## src/rtl/mdu_sequencer_pkg.sv

```systemverilog
// Shared decode constants and FSM encoding for the multiply/divide sequencer.
package mdu_sequencer_pkg;

    localparam logic [6:0] OPC_OP      = 7'b0110011;
    localparam logic [6:0] M_FUNCT7    = 7'b0000001;

    localparam logic [2:0] MUL_FUNCT3  = 3'b000;
    localparam logic [2:0] DIV_FUNCT3  = 3'b100;
    localparam logic [2:0] DIVU_FUNCT3 = 3'b101;
    localparam logic [2:0] REM_FUNCT3  = 3'b110;
    localparam logic [2:0] REMU_FUNCT3 = 3'b111;

    localparam int MDU_STATE_WIDTH = 2;

    typedef enum logic [MDU_STATE_WIDTH-1:0] {
        MDU_IDLE = 2'd0,
        MDU_CALC = 2'd1,
        MDU_DONE = 2'd2
    } mdu_state_e;

    // MUL plus the four divide/remainder ops; MULH* are deliberately excluded.
    function automatic logic is_m_funct3(input logic [2:0] f3);
        return (f3 == MUL_FUNCT3) || f3[2];
    endfunction

endpackage

```

## src/rtl/mdu_iter_datapath.sv

```systemverilog
// One-bit-per-cycle shift-add multiplier / restoring divider sharing three registers.
//   acc : product accumulator (mul) / partial remainder (div)
//   shr : multiplier shifting right (mul) / dividend->quotient shifting left (div)
//   shl : multiplicand shifting left (mul) / divisor, held (div)
module mdu_iter_datapath
    import mdu_sequencer_pkg::*;
#(
    parameter int XLEN = 32
) (
    input  logic            clk,
    input  logic            rst,
    input  logic            load,
    input  logic            step,
    input  logic            is_div,
    input  logic [XLEN-1:0] op_a,   // multiplicand / dividend magnitude
    input  logic [XLEN-1:0] op_b,   // multiplier / divisor magnitude
    output logic [XLEN-1:0] prod,
    output logic [XLEN-1:0] quo,
    output logic [XLEN-1:0] rem
);

    logic [XLEN-1:0] acc, shr, shl;
    logic [XLEN-1:0] acc_n, shr_n, shl_n;
    logic [XLEN:0]   trial;

    // Next values for one iteration of whichever algorithm is selected.
    always_comb begin
        trial = {acc, shr[XLEN-1]} - {1'b0, shl};
        acc_n = acc;
        shr_n = shr;
        shl_n = shl;
        if (is_div) begin
            // trial[XLEN] set means the subtraction borrowed: restore.
            acc_n = trial[XLEN] ? {acc[XLEN-2:0], shr[XLEN-1]} : trial[XLEN-1:0];
            shr_n = {shr[XLEN-2:0], ~trial[XLEN]};
        end else begin
            acc_n = shr[0] ? acc + shl : acc;
            shr_n = shr >> 1;
            shl_n = shl << 1;
        end
    end

    // Operand load on accept, one iteration per step.
    always_ff @(posedge clk) begin
        if (rst) begin
            acc <= '0;
            shr <= '0;
            shl <= '0;
        end else if (load) begin
            acc <= '0;
            shr <= is_div ? op_a : op_b;
            shl <= is_div ? op_b : op_a;
        end else if (step) begin
            acc <= acc_n;
            shr <= shr_n;
            shl <= shl_n;
        end
    end

    // Expose post-step values so the final iteration's result can be captured
    // on the same edge that performs it.
    assign prod = step ? acc_n : acc;
    assign quo  = step ? shr_n : shr;
    assign rem  = step ? acc_n : acc;

endmodule

```

## src/rtl/mdu_sequencer.sv

```systemverilog
// EX-stage RV32M sequencer: decode, stall, iteration control and sign fixup.
module mdu_sequencer
    import mdu_sequencer_pkg::*;
#(
    parameter int XLEN = 32
) (
    input  logic            clk,
    input  logic            rst,
    input  logic [31:0]     inst,
    input  logic            inst_valid,
    input  logic            flush,
    input  logic [XLEN-1:0] rs1_val,
    input  logic [XLEN-1:0] rs2_val,
    output logic            stall,
    output logic            busy,
    output logic            done,
    output logic [XLEN-1:0] result
);

    localparam int CNT_W = $clog2(XLEN);

    mdu_state_e       state, state_nxt;
    logic [CNT_W-1:0] cnt;
    logic [2:0]       op_f3;
    logic             q_neg, r_neg;

    logic [2:0]       f3;
    logic             m_op, accept, sc, load, step, dp_is_div;
    logic             dec_signed, dec_div, neg_a, neg_b;
    logic [XLEN-1:0]  mag_a, mag_b, dp_a, dp_b, sc_val, fix_val;
    logic [XLEN-1:0]  dp_prod, dp_quo, dp_rem;
    logic             unused_inst;

    assign f3          = inst[14:12];
    assign unused_inst = ^{inst[24:15], inst[11:7]};

    assign m_op = inst_valid && (inst[6:0] == OPC_OP) && (inst[31:25] == M_FUNCT7)
                  && is_m_funct3(f3);

    // Operand preparation for the instruction being offered in EX.
    always_comb begin
        dec_div    = (f3 != MUL_FUNCT3);
        dec_signed = (f3 == DIV_FUNCT3) || (f3 == REM_FUNCT3);
        neg_a      = dec_signed && rs1_val[XLEN-1];
        neg_b      = dec_signed && rs2_val[XLEN-1];
        mag_a      = neg_a ? -rs1_val : rs1_val;
        mag_b      = neg_b ? -rs2_val : rs2_val;
        dp_a       = dec_div ? mag_a : rs1_val;
        dp_b       = dec_div ? mag_b : rs2_val;
        sc         = 1'b0;
        sc_val     = '0;
        if (dec_div && (rs2_val == '0)) begin
            sc     = 1'b1;
            sc_val = f3[1] ? rs1_val : '1;
        end else if (dec_signed && (rs1_val == {1'b1, {(XLEN-1){1'b0}}})
                     && (rs2_val == '1)) begin
            sc     = 1'b1;
            sc_val = f3[1] ? '0 : rs1_val;
        end
    end

    // Next state and datapath control.
    always_comb begin
        state_nxt = state;
        accept    = 1'b0;
        load      = 1'b0;
        step      = 1'b0;
        case (state)
            MDU_IDLE: begin
                if (m_op && !flush) begin
                    accept    = 1'b1;
                    load      = !sc;
                    state_nxt = sc ? MDU_DONE : MDU_CALC;
                end
            end
            MDU_CALC: begin
                if (flush) begin
                    state_nxt = MDU_IDLE;
                end else begin
                    step = 1'b1;
                    if (cnt == '0) state_nxt = MDU_DONE;
                end
            end
            MDU_DONE: state_nxt = MDU_IDLE;
            default:  state_nxt = MDU_IDLE;
        endcase
    end

    assign dp_is_div = (state == MDU_IDLE) ? dec_div : (op_f3 != MUL_FUNCT3);

    // Final sign fixup from the latched op.
    always_comb begin
        case (op_f3)
            DIV_FUNCT3:  fix_val = q_neg ? -dp_quo : dp_quo;
            DIVU_FUNCT3: fix_val = dp_quo;
            REM_FUNCT3:  fix_val = r_neg ? -dp_rem : dp_rem;
            REMU_FUNCT3: fix_val = dp_rem;
            default:     fix_val = dp_prod;
        endcase
    end

    // State, counter, latched op and result register.
    always_ff @(posedge clk) begin
        if (rst) begin
            state  <= MDU_IDLE;
            cnt    <= '0;
            op_f3  <= '0;
            q_neg  <= 1'b0;
            r_neg  <= 1'b0;
            result <= '0;
        end else begin
            state <= state_nxt;
            if (accept) begin
                op_f3 <= f3;
                q_neg <= neg_a ^ neg_b;
                r_neg <= neg_a;
                cnt   <= CNT_W'(XLEN-1);
                if (sc) result <= sc_val;
            end
            if (step) begin
                cnt <= cnt - 1'b1;
                if (cnt == '0) result <= fix_val;
            end
        end
    end

    assign busy  = (state == MDU_CALC);
    assign done  = (state == MDU_DONE);
    assign stall = ((state == MDU_IDLE) && m_op && !flush) || (state == MDU_CALC);

    mdu_iter_datapath #(.XLEN(XLEN)) u_dp (
        .clk    (clk),
        .rst    (rst),
        .load   (load),
        .step   (step),
        .is_div (dp_is_div),
        .op_a   (dp_a),
        .op_b   (dp_b),
        .prod   (dp_prod),
        .quo    (dp_quo),
        .rem    (dp_rem)
    );

endmodule

```

## config.mk

```make
export PLATFORM = asap7
export DESIGN_NAME = mdu_sequencer
export DESIGN_NICKNAME = d
export VERILOG_FILES = /design/src/rtl/mdu_sequencer_pkg.sv /design/src/rtl/mdu_iter_datapath.sv /design/src/rtl/mdu_sequencer.sv
export SDC_FILE = /design/constraint.sdc
export NUM_CORES = 1
export LEC_CHECK = 0
export BUFFER_PORTS_ARGS = -buffer_cell BUFx2_ASAP7_75t_R
export CAP_MARGIN = 15
export CORE_MARGIN = 1
export CORE_UTILIZATION = 45
export CORNER = WC
export CTS_CLUSTER_SIZE = 14
export DETAILED_ROUTE_END_ITERATION = 12
export GPL_TIMING_DRIVEN = 0
export SLEW_MARGIN = 10
export SYNTH_ARGS = -nofsm -noshare
export SYNTH_HDL_FRONTEND = slang
export SYNTH_SLANG_ARGS = --single-unit
export TNS_END_PERCENT = 50
```

## constraint.sdc

```tcl
# times in ps, capacitances in fF
create_clock -name clk -period 1435 [get_ports clk]
set_clock_uncertainty 5 [all_clocks]
set_input_delay 143.5 -clock clk [delete_from_list [all_inputs] [get_ports clk]]
set_output_delay 143.5 -clock clk [all_outputs]
set_load 2 [all_outputs]
```

-- After elaboration in Yosys (flattened, before gate mapping)
Cells that the tools add are included.
W data, S select, Z words.
- add/subtract/negate cells: 7
- $mul: 0
- div/mod/pow operators: 0
- order comparisons: 0
- eq/ne operators: 14
- shift operators: 0
- multiplexer cells: 43
- bitwise operators: 2
- reduce and logical (&&, ||, !) cells: 27
- operators with widths (cell ; number):
    $mux W32 ; 26
    $neg A32 Y32 ; 4
    $pmux W32 S3 ; 1
    $eq A32 B32 Y1 const B ; 2
    $sub A33 B32 Y33 ; 1
    $add A32 B32 Y32 ; 1
    $logic_not A32 Y1 ; 1
    $eq A3 B3 Y1 const B ; 5
    $logic_and A1 B1 Y1 ; 11
    $mux W5 ; 2
    $mux W1 ; 9
    $mux W2 ; 4
    $eq A7 B1 Y1 const B ; 1
    $eq A7 B6 Y1 const B ; 1
    $reduce_bool A3 Y1 ; 2
    $logic_not A5 Y1 ; 1
    $sub A5 B1 Y5 const B ; 1
    $ne A2 B2 Y1 const B ; 2
    $pmux W2 S2 ; 1
    $reduce_and A2 Y1 ; 2
    $reduce_bool A2 Y1 ; 2
    $logic_not A3 Y1 ; 1
    $logic_or A1 B1 Y1 ; 3
    $ne A3 B2 Y1 const B ; 1
    other kinds (7) ; 8
- register bits after elaboration: 140
- bits in latches: 0
- memory bits (writable): 0
- ROM bits: 0
- output and inout port bits: 35
- memories: 0

-- Logic depth before layout (Yosys ltp)
Gate-level depths: netlist of run 1.
- depth in word-level cells: 11
- depth in mapped cells: 22

-- Hierarchy
Synthesis of run 1 repeated with hierarchy kept, for this count alone.
- cell total of the unflattened synthesis: 2615
- area total of the unflattened synthesis: 294.035 um2
- by module, submodules not included (module ; instances ; cells an instance ; area an instance (um2) ; seq. area each (um2)):
    mdu_iter_datapath ; 1 ; 1673 ; 187.426 ; 27.994
    mdu_sequencer ; 1 ; 942 ; 106.609 ; 12.830

-- Worst setup path before layout of run 1
OpenSTA, ideal clock, no wires.
- path kind: input to register
- start point: in rs2_val[4]
- end point: reg result[26]
- library setup time: 8.2 ps
- arrival: 1102.0 ps
- required time: 1421.8 ps
- path slack: 319.8 ps
- cell stages on the path: 17
- path buffers: 3
- cells stage by stage: OR5x1 -> OR5x1 -> OR5x1 -> OR4x1 -> OR5x1 -> OR3x1 -> OA21x2 -> OR2x2 -> BUFx3 -> AO21x1 -> BUFx3 -> AO21x1 -> OA211x2 -> OR4x1 -> OR4x1 -> OA211x2 -> BUFx3
- word-level cells in the longest chain between the ends: 8
- elaborated cells on any way between the ends: 12
- classes of those cells: eq/ne (1); mux (8); reduce/logical (3)
- ends and longest elaborated chain (item ; line ; RTL):
    start: declaration ; mdu_sequencer.sv:13 ; input logic [XLEN-1:0] rs2_val,
    $eq A32 B32 Y1 ; mdu_sequencer.sv:56 ; && (rs2_val == '1)) begin
    $logic_and A1 B1 Y1 ; mdu_sequencer.sv:56 ;
    $mux W32 / $mux W1 (equally long branches) ; mdu_sequencer.sv:55 ; end else if (dec_signed && (rs1_val == {1'b1, {(XLEN-1){1'b0}}})
    $mux W32 / $mux W1 (equally long branches) ; mdu_sequencer.sv:52 ; if (dec_div && (rs2_val == '0)) begin
    $mux W32 (*) ; mdu_sequencer.sv:118 ; if (sc) result <= sc_val;
    $mux W32 (*) ; mdu_sequencer.sv:113 ; if (accept) begin
    $mux W32 ; mdu_sequencer.sv:122 ; if (cnt == '0) result <= fix_val;
    $mux W32 (*) ; mdu_sequencer.sv:120 ; if (step) begin
    end signal: assignment ; mdu_sequencer.sv:118 ;
    end signal: assignment ; mdu_sequencer.sv:122 ;
    end: declaration ; mdu_sequencer.sv:17 ; output logic [XLEN-1:0] result
Mark *: on every way between the ends. The rest lies on a longest branch, timed or not.
A chain may end at the register's enable or synchronous reset.

-- Worst setup path in the final report of run 1
- start point: reg u_dp.shr[31]
- end point: reg result[18]
- word-level cells in the longest chain between the ends: 9
- elaborated cells on any way between the ends: 14
- classes of those cells: add/sub (3); mux (10); bitwise (1)
- ends and longest elaborated chain (item ; line ; RTL):
    start: declaration ; mdu_iter_datapath.sv:22 ; logic [XLEN-1:0] acc, shr, shl;
    start signal: assignment ; mdu_iter_datapath.sv:51 ; shr <= is_div ? op_a : op_b;
    start signal: assignment ; mdu_iter_datapath.sv:55 ; shr <= shr_n;
    $sub A33 B32 Y33 ; mdu_iter_datapath.sv:28 ; trial = {acc, shr[XLEN-1]} - {1'b0, shl};
    $mux W32 / $not A1 Y1 (equally long branches) ; mdu_iter_datapath.sv:34, mdu_iter_datapath.sv:35 ;
    $mux W32 ; mdu_iter_datapath.sv:32 ; if (is_div) begin
    $mux W32, on equally long branches ; -- ;
    $neg A32 Y32, on equally long branches ; mdu_sequencer.sv:96, mdu_sequencer.sv:94 ;
    $mux W32, on equally long branches ; mdu_sequencer.sv:96, mdu_sequencer.sv:94 ;
    $pmux W32 S3 (*) ; mdu_sequencer.sv:93 ; case (op_f3)
    $mux W32 (*) ; mdu_sequencer.sv:122 ;
    $mux W32 (*) ; mdu_sequencer.sv:120 ;
Marked as above.

==> impl_metrics.toml, run 1 <==
[die]
die-area_um2 = 807
die_x_um = 28.4
fp.coreArea_um2 = 690
rows = 97
ios = 135
die_h_um = 28.4
initial_utilization_pct = 45.4

[clock_network]
postCtsHoldBufs = 0
cts_tree = "built"
postCtsSetupRepairBufs = 0
cts_sinks = 140
cts_buffers = 17
cts.path.max_buffers = 2
clk_pin_slew_worst_paths_ps = 21
clock_latency_ps = 123
cts_resized = 0
cts-htree-levels = 4
root_buffer = "BUFx8"

[finish]
ff_latch_area_um2 = 40.8
layout_common_cells = "BUFx2, AND2x2, AO21x1, NAND2x1, OA211x2"
layout-drive-gt1-share_pct = 49.2
final_nets = 3022
multiInputGateArea_um2 = 246
n_antenna_cell = 0
fill_cells = 3749
layout.cells.most_common = "BUFx2"
area_growth_pct = 7.82
fin_cells = 3176

[timing]
holdWs_ps = 84.1
slew_headroom_pct = 47.6
fin_setup_tns_ps = 0
finalHoldViolCount = 0
setup_viol = 0
period_minus_slack_ps = 1318
setup_slack_ps = 117
final_max_slew_viol_count = 0
min_period_over_period_pct = 91.8
fmax_mhz = 759
worst_pin_slew_ps = 168
rsz0062_at_grt = "false"

[route]
wirelength_um = 12300
ant_nets = 0
vias = 29900
dr.pass1.iters = 5
post_drt_wl_per_cell_um = 3.88
drt_iter0_drc = 755
drc_errors = 0
viasPerCell = 9.40

[worst_setup_path]
crit_end = "result[18]"
path_class = "flip-flop to flip-flop"
r2r_slack_ps = 117
critPathLaunchType = "flip-flop"
reg2reg_depth = 19
crit_path_start = "u_dp.shr[31]"
r2r_start = "u_dp.shr[31]"
endpoint_kind = "flip-flop"
r2r-end = "result[18]"
arrival_ps = 1402
cp_max_fo = 10
critPathRequiredTime_ps = 1519

[flow_run]
drv_cap = 0

[synth]
syn_inst = 2783
synth_area_um2 = 314
synth_nets = 2885
synth.distinct_cells = 39
synth.avg_cell_area_um2 = 0.113
synth.yosys.seq_area_share_pct = 13.0
synth_async_sr_flop_share_pct = 0
synth_warnings = 1
synth_seq_cells = 140
synth_ff_type = "DFFHQNx1"

[global_routing]
grt_max_degree = 17
overflow = 0
grt_pass1_vias = 25400
grt_pass1_wl_um = 16800
gr-usage-all-layers_pct = 17.8

[placement]
routabilityCongestion = 0.702
dp_slack_ps = 162
dp_hpwl_um = 10300
dp.cells = 3144
io_buffer_count = 118

[status]
status = "complete, no violations"

[pwr]
p_leak_nw = 5580
peakVddDrop_mv = 0.904
finalPower_mw = 0.277
power_density_nw_per_um2 = 820

[hold_path]
holdCritPathClass = "input port to flip-flop"
cell usage after synthesis, drive strengths merged (50+ instances only):
library cell	count	area, um2
XOR2	57	9.14
NAND2	188	16.4
OR3	119	10.4
AND4	62	6.33
OR2	92	8.05
XNOR2	176	28.2
AO221	56	8.16
AO21	232	20.3
AND3	131	11.5
BUF	276	20.2
DFFHQN	140	40.8
OA21	167	17.0
INV	155	6.78
AND2	239	20.9
NOR2	77	6.74
AOI21	50	5.83
OA211	180	21.0
how the worst min path moves through the flow:
stage	startpoint	to	slack, ps	cells past startpoint
detailed placement	result[5]	result[5]	110	2
floorplan	result[5]	result[5]	105	2
global route	rs1_val[5]	result[5]	78	3
CTS	rs1_val[5]	result[5]	75	3
global placement	cnt[4]	cnt[4]	110	2
finish	rs1_val[5]	result[5]	84	3
layout make-up:
cell class / count / share of cell area (%)
clock inverter: 5 / 0.151
multi-input combinational: 2212 / 72.7
inverter: 155 / 2.00
buffer: 276 / 5.96
timing repair buffer: 118 / 2.54
tap: 243 / 2.10
clock buffer: 27 / 2.47
sequential: 140 / 12.1
cells by family (layout without fill, tap and decap cells):
group | count (synthesis) | in the layout | synth area share, %
flip-flops | 140 | 140 | 13.0
AO/OA/AOI/OAI | 910 | 910 | 34.4
adder cells (fa/ha/maj) | 46 | 46 | 1.97
XOR/XNOR | 233 | 233 | 11.9
buffers and inverters | 431 | 581 | 8.59
AND/OR/NAND/NOR | 1023 | 1023 | 30.2
metrics by stage:
step	util, %	area, um2
5_1_grt	49.0	338
3_3_place_gp	47.7	329
3_5_place_dp	47.7	329
6_report	49.0	338
2_1_floorplan	-	314
4_1_cts	49.0	338
where the power goes:
group          internal (mW)  leakage, nW  total (mW)  switching (mW)
clock                  0.100          191       0.148          0.0477
combinational         0.0142         5040      0.0374          0.0181
sequential            0.0913          350      0.0917      0.00000118
total                  0.206         5580       0.277          0.0659
sequential cells by signal (all words and copies together) (netlist names):
signal	cells
u_dp.shr	32
u_dp.acc	32
q_neg	1
state	2
cnt	5
u_dp.shl	32
r_neg	1
result	32
op_f3	3
metal layers:
metal	GRT usage, %	vias up	wire length (um)
M1	-	10300	-
M2	37.7	16300	4010
M3	34.9	2772	5680
M4	8.55	441	1960
M5	5.63	26	603
M6	0.293	6	33
M7	0.306	-	23
critical path: stages (launching register included):
cell and delay [ps]:
DFFHQNx1 132, AND2x2 63, FAx1 49, MAJx2 55, OA211x2 41, AO221x1 60
AND4x1 84, OAI21x1 57, AO21x1 45, BUFx2 46, BUFx2 65, NAND2x1 88
AOI211x1 85, NOR3x1 36, AND4x1 99, BUFx2 76, AND5x1 73, NOR2x1 19
OA211x2 54, AOI211x1 43
No activity file was read; power rests on OpenSTA's default activity.
==> run 2: changes to the inputs <==
Settings changed: CORE_UTILIZATION 45 to 63, PLACE_DENSITY set to 0.84.
==> run 2 against run 1 <==
Against the previous run: first-iteration DRC count is 50% higher; power fell by 6.7%; hold slack got worse by 3.4 ps; register-to-register slack better by 13 ps; combinational power shrank 2%.
==> impl_metrics.toml, run 2 (synthesized netlist as in run 1, its figures left out) <==
[placement]
routabilityCongestion = 0.780
dp_slack_ps = 195
dp.cells = 3065
dp_hpwl_um = 9160
io_buffer_count = 118

[global_routing]
gr-usage-all-layers_pct = 21.9
grt_max_degree = 17
grt_pass1_vias = 26000
grt_pass1_wl_um = 15500
overflow = 0

[clock_network]
clk_pin_slew_worst_paths_ps = 21
postCtsSetupRepairBufs = 0
cts_tree = "built"
cts_buffers = 17
cts-htree-levels = 4
cts_resized = 0
postCtsHoldBufs = 0
cts_sinks = 140
clock_latency_ps = 123
cts.path.max_buffers = 2
root_buffer = "BUFx8"

[worst_setup_path]
cp_max_fo = 10
path_class = "flip-flop to flip-flop"
crit_chain = "AND2x2 -> FAx1 -> MAJx2 -> OA211x2 -> AO221x1 -> AND4x1 -> OAI21x1 -> AO21x1 -> BUFx2 -> BUFx2 -> NAND2x1 -> AOI211x1 -> NOR3x1 -> AND4x1 -> BUFx2 -> AND5x1 -> NOR2x1 -> OA211x2 -> AOI211x1"
cpPeakStageDelay_ps = 133
critPathRequiredTime_ps = 1513
path_delay_family = "simple AND/OR/NAND/NOR gates"
endpoint_kind = "flip-flop"
crit_buf_inv = 3
arrival_ps = 1383
crit_top_cell = "BUFx2"
critPathLaunchType = "flip-flop"
crit_slowest_cell = "DFFHQNx1"

[route]
post_drt_wl_per_cell_um = 3.60
ant_nets = 0
viasPerCell = 9.82
drc_errors = 0
dr.pass1.iters = 5
drt_iter0_drc = 1133
wirelength_um = 11100
vias = 30400

[timing]
period_minus_slack_ps = 1305
fmax_mhz = 767
setup_viol = 0
setup_slack_ps = 130
worst_pin_slew_ps = 163
fin_setup_tns_ps = 0
min_period_over_period_pct = 90.9
finalHoldViolCount = 0
final_max_slew_viol_count = 0
rsz0062_at_grt = "false"
slew_headroom_pct = 48.9
holdWs_ps = 80.8

[status]
status = "complete, no violations"

[die]
ios = 135
initial_utilization_pct = 63.7
die_x_um = 24.3
die-area_um2 = 591
rows = 82
die_h_um = 24.3
fp.coreArea_um2 = 493

[finish]
fin_cells = 3097
layout.cells.most_common = "BUFx2"
fill_cells = 2603
area_growth_pct = 6.92
layout-drive-gt1-share_pct = 49.2
multiInputGateArea_um2 = 246
layout_common_cells = "BUFx2, AND2x2, AO21x1, NAND2x1, OA211x2"
final_nets = 3022
n_antenna_cell = 0
ff_latch_area_um2 = 40.8

[hold_path]
holdCritPathClass = "input port to flip-flop"

[flow_run]
drv_cap = 0

[pwr]
peakVddDrop_mv = 0.930
power_density_nw_per_um2 = 772
p_leak_nw = 5550
[run 2: layer usage]
layer / GRT usage [%] / wire length, um / vias to the layer above / share of wire (%)
M7: 0.617 / 35 / - / 0.31
M6: 0.275 / 83 / 8 / 0.75
M5: 8.76 / 745 / 76 / 6.7
M4: 12.3 / 2370 / 692 / 21
M3: 42.8 / 5040 / 3747 / 45
M2: 42.9 / 2860 / 15600 / 26
M1: - / - / 10300 / -
[run 2: area by class of cell]
cell class                      instances  share of cell area [%]
Clock buffer                           22                    1.97
Inverter                              155                    2.02
Sequential cell                       140                    12.2
Timing Repair Buffer                  118                    2.57
Tap cell                              164                    1.43
Multi-Input combinational cell       2212                    73.3
Buffer                                276                    6.01
Clock inverter                         10                   0.509
[run 2: metrics by stage]
stage          power, mW  cell area [um2]  utilization, %
4_1_cts            0.257              335            68.1
2_1_floorplan      0.120              314               -
5_1_grt            0.261              335            68.1
3_3_place_gp       0.130              327            66.4
6_report           0.259              335            68.1
3_5_place_dp       0.130              327            66.4
[run 2: power breakdown]
group	internal, mW	leakage, nW	switching (mW)	total (mW)
clock network	0.0816	163	0.0487	0.130
logic	0.0142	5040	0.0174	0.0367
registers	0.0913	350	0.00000119	0.0916
[run 2: tightest hold or removal path, cell delays in order]
cell      delay [ps]
BUFx2             32
OAI21x1           27
AOI211x1          24
[run 2: worst paths after layout]
path                 from  slack, ps          to  cells after the start
max          u_dp.shr[31]        130  result[18]                     19
min            rs1_val[5]         81   result[5]                      3
max reg2reg  u_dp.shr[31]        130  result[18]                     19
min reg2reg     result[5]        112   result[5]                      2
==> run 3: changes to the inputs <==
Settings changed: CORE_ASPECT_RATIO set to 0.6.
==> run 3 against run 2 <==
Against the previous run: global-route usage is 1.7 points higher; largest cell class unchanged; sequential power hardly changed; first-iteration DRC count is 16% higher; maximum frequency hardly changed; non-clock buffer count stayed put; largest power group unchanged; combinational power is 2% higher; die area is 0.50% higher; cell count is 0.19% lower; clock power is 7% higher.
==> impl_metrics.toml, run 3 (synthesized netlist as in run 1, its figures left out) <==
[worst_setup_path]
r2r_slack_ps = 129
r2r_start = "u_dp.shr[31]"
cp_max_fo = 10
arrival_ps = 1389
path_class = "flip-flop to flip-flop"
cpPeakStageDelay_ps = 131
endpoint_kind = "flip-flop"
critPathRequiredTime_ps = 1518
critPathLaunchType = "flip-flop"
crit_chain = "AND2x2 -> FAx1 -> MAJx2 -> OA211x2 -> AO221x1 -> AND4x1 -> OAI21x1 -> AO21x1 -> BUFx2 -> BUFx2 -> NAND2x1 -> AOI211x1 -> NOR3x1 -> AND4x1 -> BUFx2 -> AND5x1 -> NOR2x1 -> OA211x2 -> AOI211x1"
crit_top_cell = "BUFx2"
crit_path_start = "u_dp.shr[31]"
crit_slowest_cell = "DFFHQNx1"

[route]
wirelength_um = 12200
viasPerCell = 10.3
dr.pass1.iters = 5
drc_errors = 0
drt_iter0_drc = 1317
vias = 32000
ant_nets = 0
post_drt_wl_per_cell_um = 3.94

[finish]
final_util_pct = 68.7
layout-drive-gt1-share_pct = 49.2
n_antenna_cell = 0
final_nets = 3022
layout_common_cells = "BUFx2, AND2x2, AO21x1, NAND2x1, OA211x2"
layout.cells.most_common = "BUFx2"
area_growth_pct = 7.11

[die]
rows = 63
ios = 135
die_h_um = 19.3
initial_utilization_pct = 64.2
die-area_um2 = 594
fp.coreArea_um2 = 489
die_x_um = 30.8

[clock_network]
root_buffer = "BUFx8"
cts_resized = 0
cts_tree = "built"
cts_sinks = 140
postCtsHoldBufs = 0
cts-htree-levels = 4
clk_pin_slew_worst_paths_ps = 22
cts.path.max_buffers = 2
postCtsSetupRepairBufs = 0
cts_buffers = 17
clock_latency_ps = 121

[pwr]
switching_share_pct = 26.7
power_density_nw_per_um2 = 799
power.switching_mw = 0.0717
p_leak_nw = 5560
peakVddDrop_mv = 1.19
pwr-share-clk_pct = 51.9
p_int_mw = 0.191
pwr-share-comb_pct = 14.0
seqPwrFrac_pct = 34.1

[timing]
min_period_over_period_pct = 91.0
setup_viol = 0
slew_headroom_pct = 37.9
finalHoldViolCount = 0
worst_pin_slew_ps = 199
final_max_slew_viol_count = 0
fin_setup_tns_ps = 0
period_minus_slack_ps = 1306
fmax_mhz = 766
rsz0062_at_grt = "false"

[placement]
routabilityCongestion = 0.793
io_buffer_count = 118
dp_hpwl_um = 10000

[global_routing]
gr-usage-all-layers_pct = 23.6
grt_pass1_wl_um = 16600
grt_max_degree = 17
overflow = 0
grt_pass1_vias = 26400

[flow_run]
drv_cap = 0

[status]
status = "complete, no violations"

[hold_path]
hp-start = "rst"
holdCritPathClass = "input port to flip-flop"
[run 3: layer usage]
layer  GRT usage (%)  up-vias  wire (um)
M7                 0        -          0
M6              3.03        2        391
M5              6.11      274        619
M4              23.4      895       3530
M3              36.0     4568       4350
M2              50.3    15900       3280
M1                 -    10300          -
[run 3: final timing paths]
check / to / cells past startpoint
setup / recovery: result[18] / 19
hold / removal: result[30] / 3
setup reg to reg: result[18] / 19
hold reg to reg: result[5] / 2
[run 3: critical path, delay by kind of cell (launching register included)]
| family | cells | cell delay, ps |
|---|---|---|
| and+or+nand+nor | 7 | 465 |
| AOI/OAI and AO/OA | 7 | 371 |
| buffers and inverters | 3 | 182 |
| DFF | 1 | 131 |
| adders and majority gates | 2 | 108 |
[run 3: power groups by stage]
stage	clock network, mW	logic, mW	registers (mW)
finish	0.139	0.0375	0.0915
global route	0.141	0.0377	0.0915
CTS	0.137	0.0362	0.0916
detailed placement	0	0.0360	0.0945
global placement	0	0.0356	0.0945
floorplan	0	0.0251	0.0945
[run 3: cell type report]
class                      count  area (um2)
multi-input combinational   2212         246
fill                        2495         153
sequential                   140        40.8
buffer                       276        20.2
timing repair buffer         118        8.60
clock buffer                  21        6.82
inverter                     155        6.78
tap                          158        4.61
clock inverter                11        2.26
[run 3: metrics by stage]
stage | setup WS (ps) | hold slack, ps | cells | cell area [um2] | total power [mW]
after detailed placement | 191 | 113 | 3059 | 327 | 0.131
after global routing | 125 | 82.9 | 3091 | 336 | 0.270
final | 129 | 86.2 | 3091 | 336 | 0.268
after global placement | 208 | 112 | 3059 | 327 | 0.130
after floorplan | 320 | 105 | 2783 | 314 | 0.120
after CTS | 183 | 81.7 | 3091 | 336 | 0.265
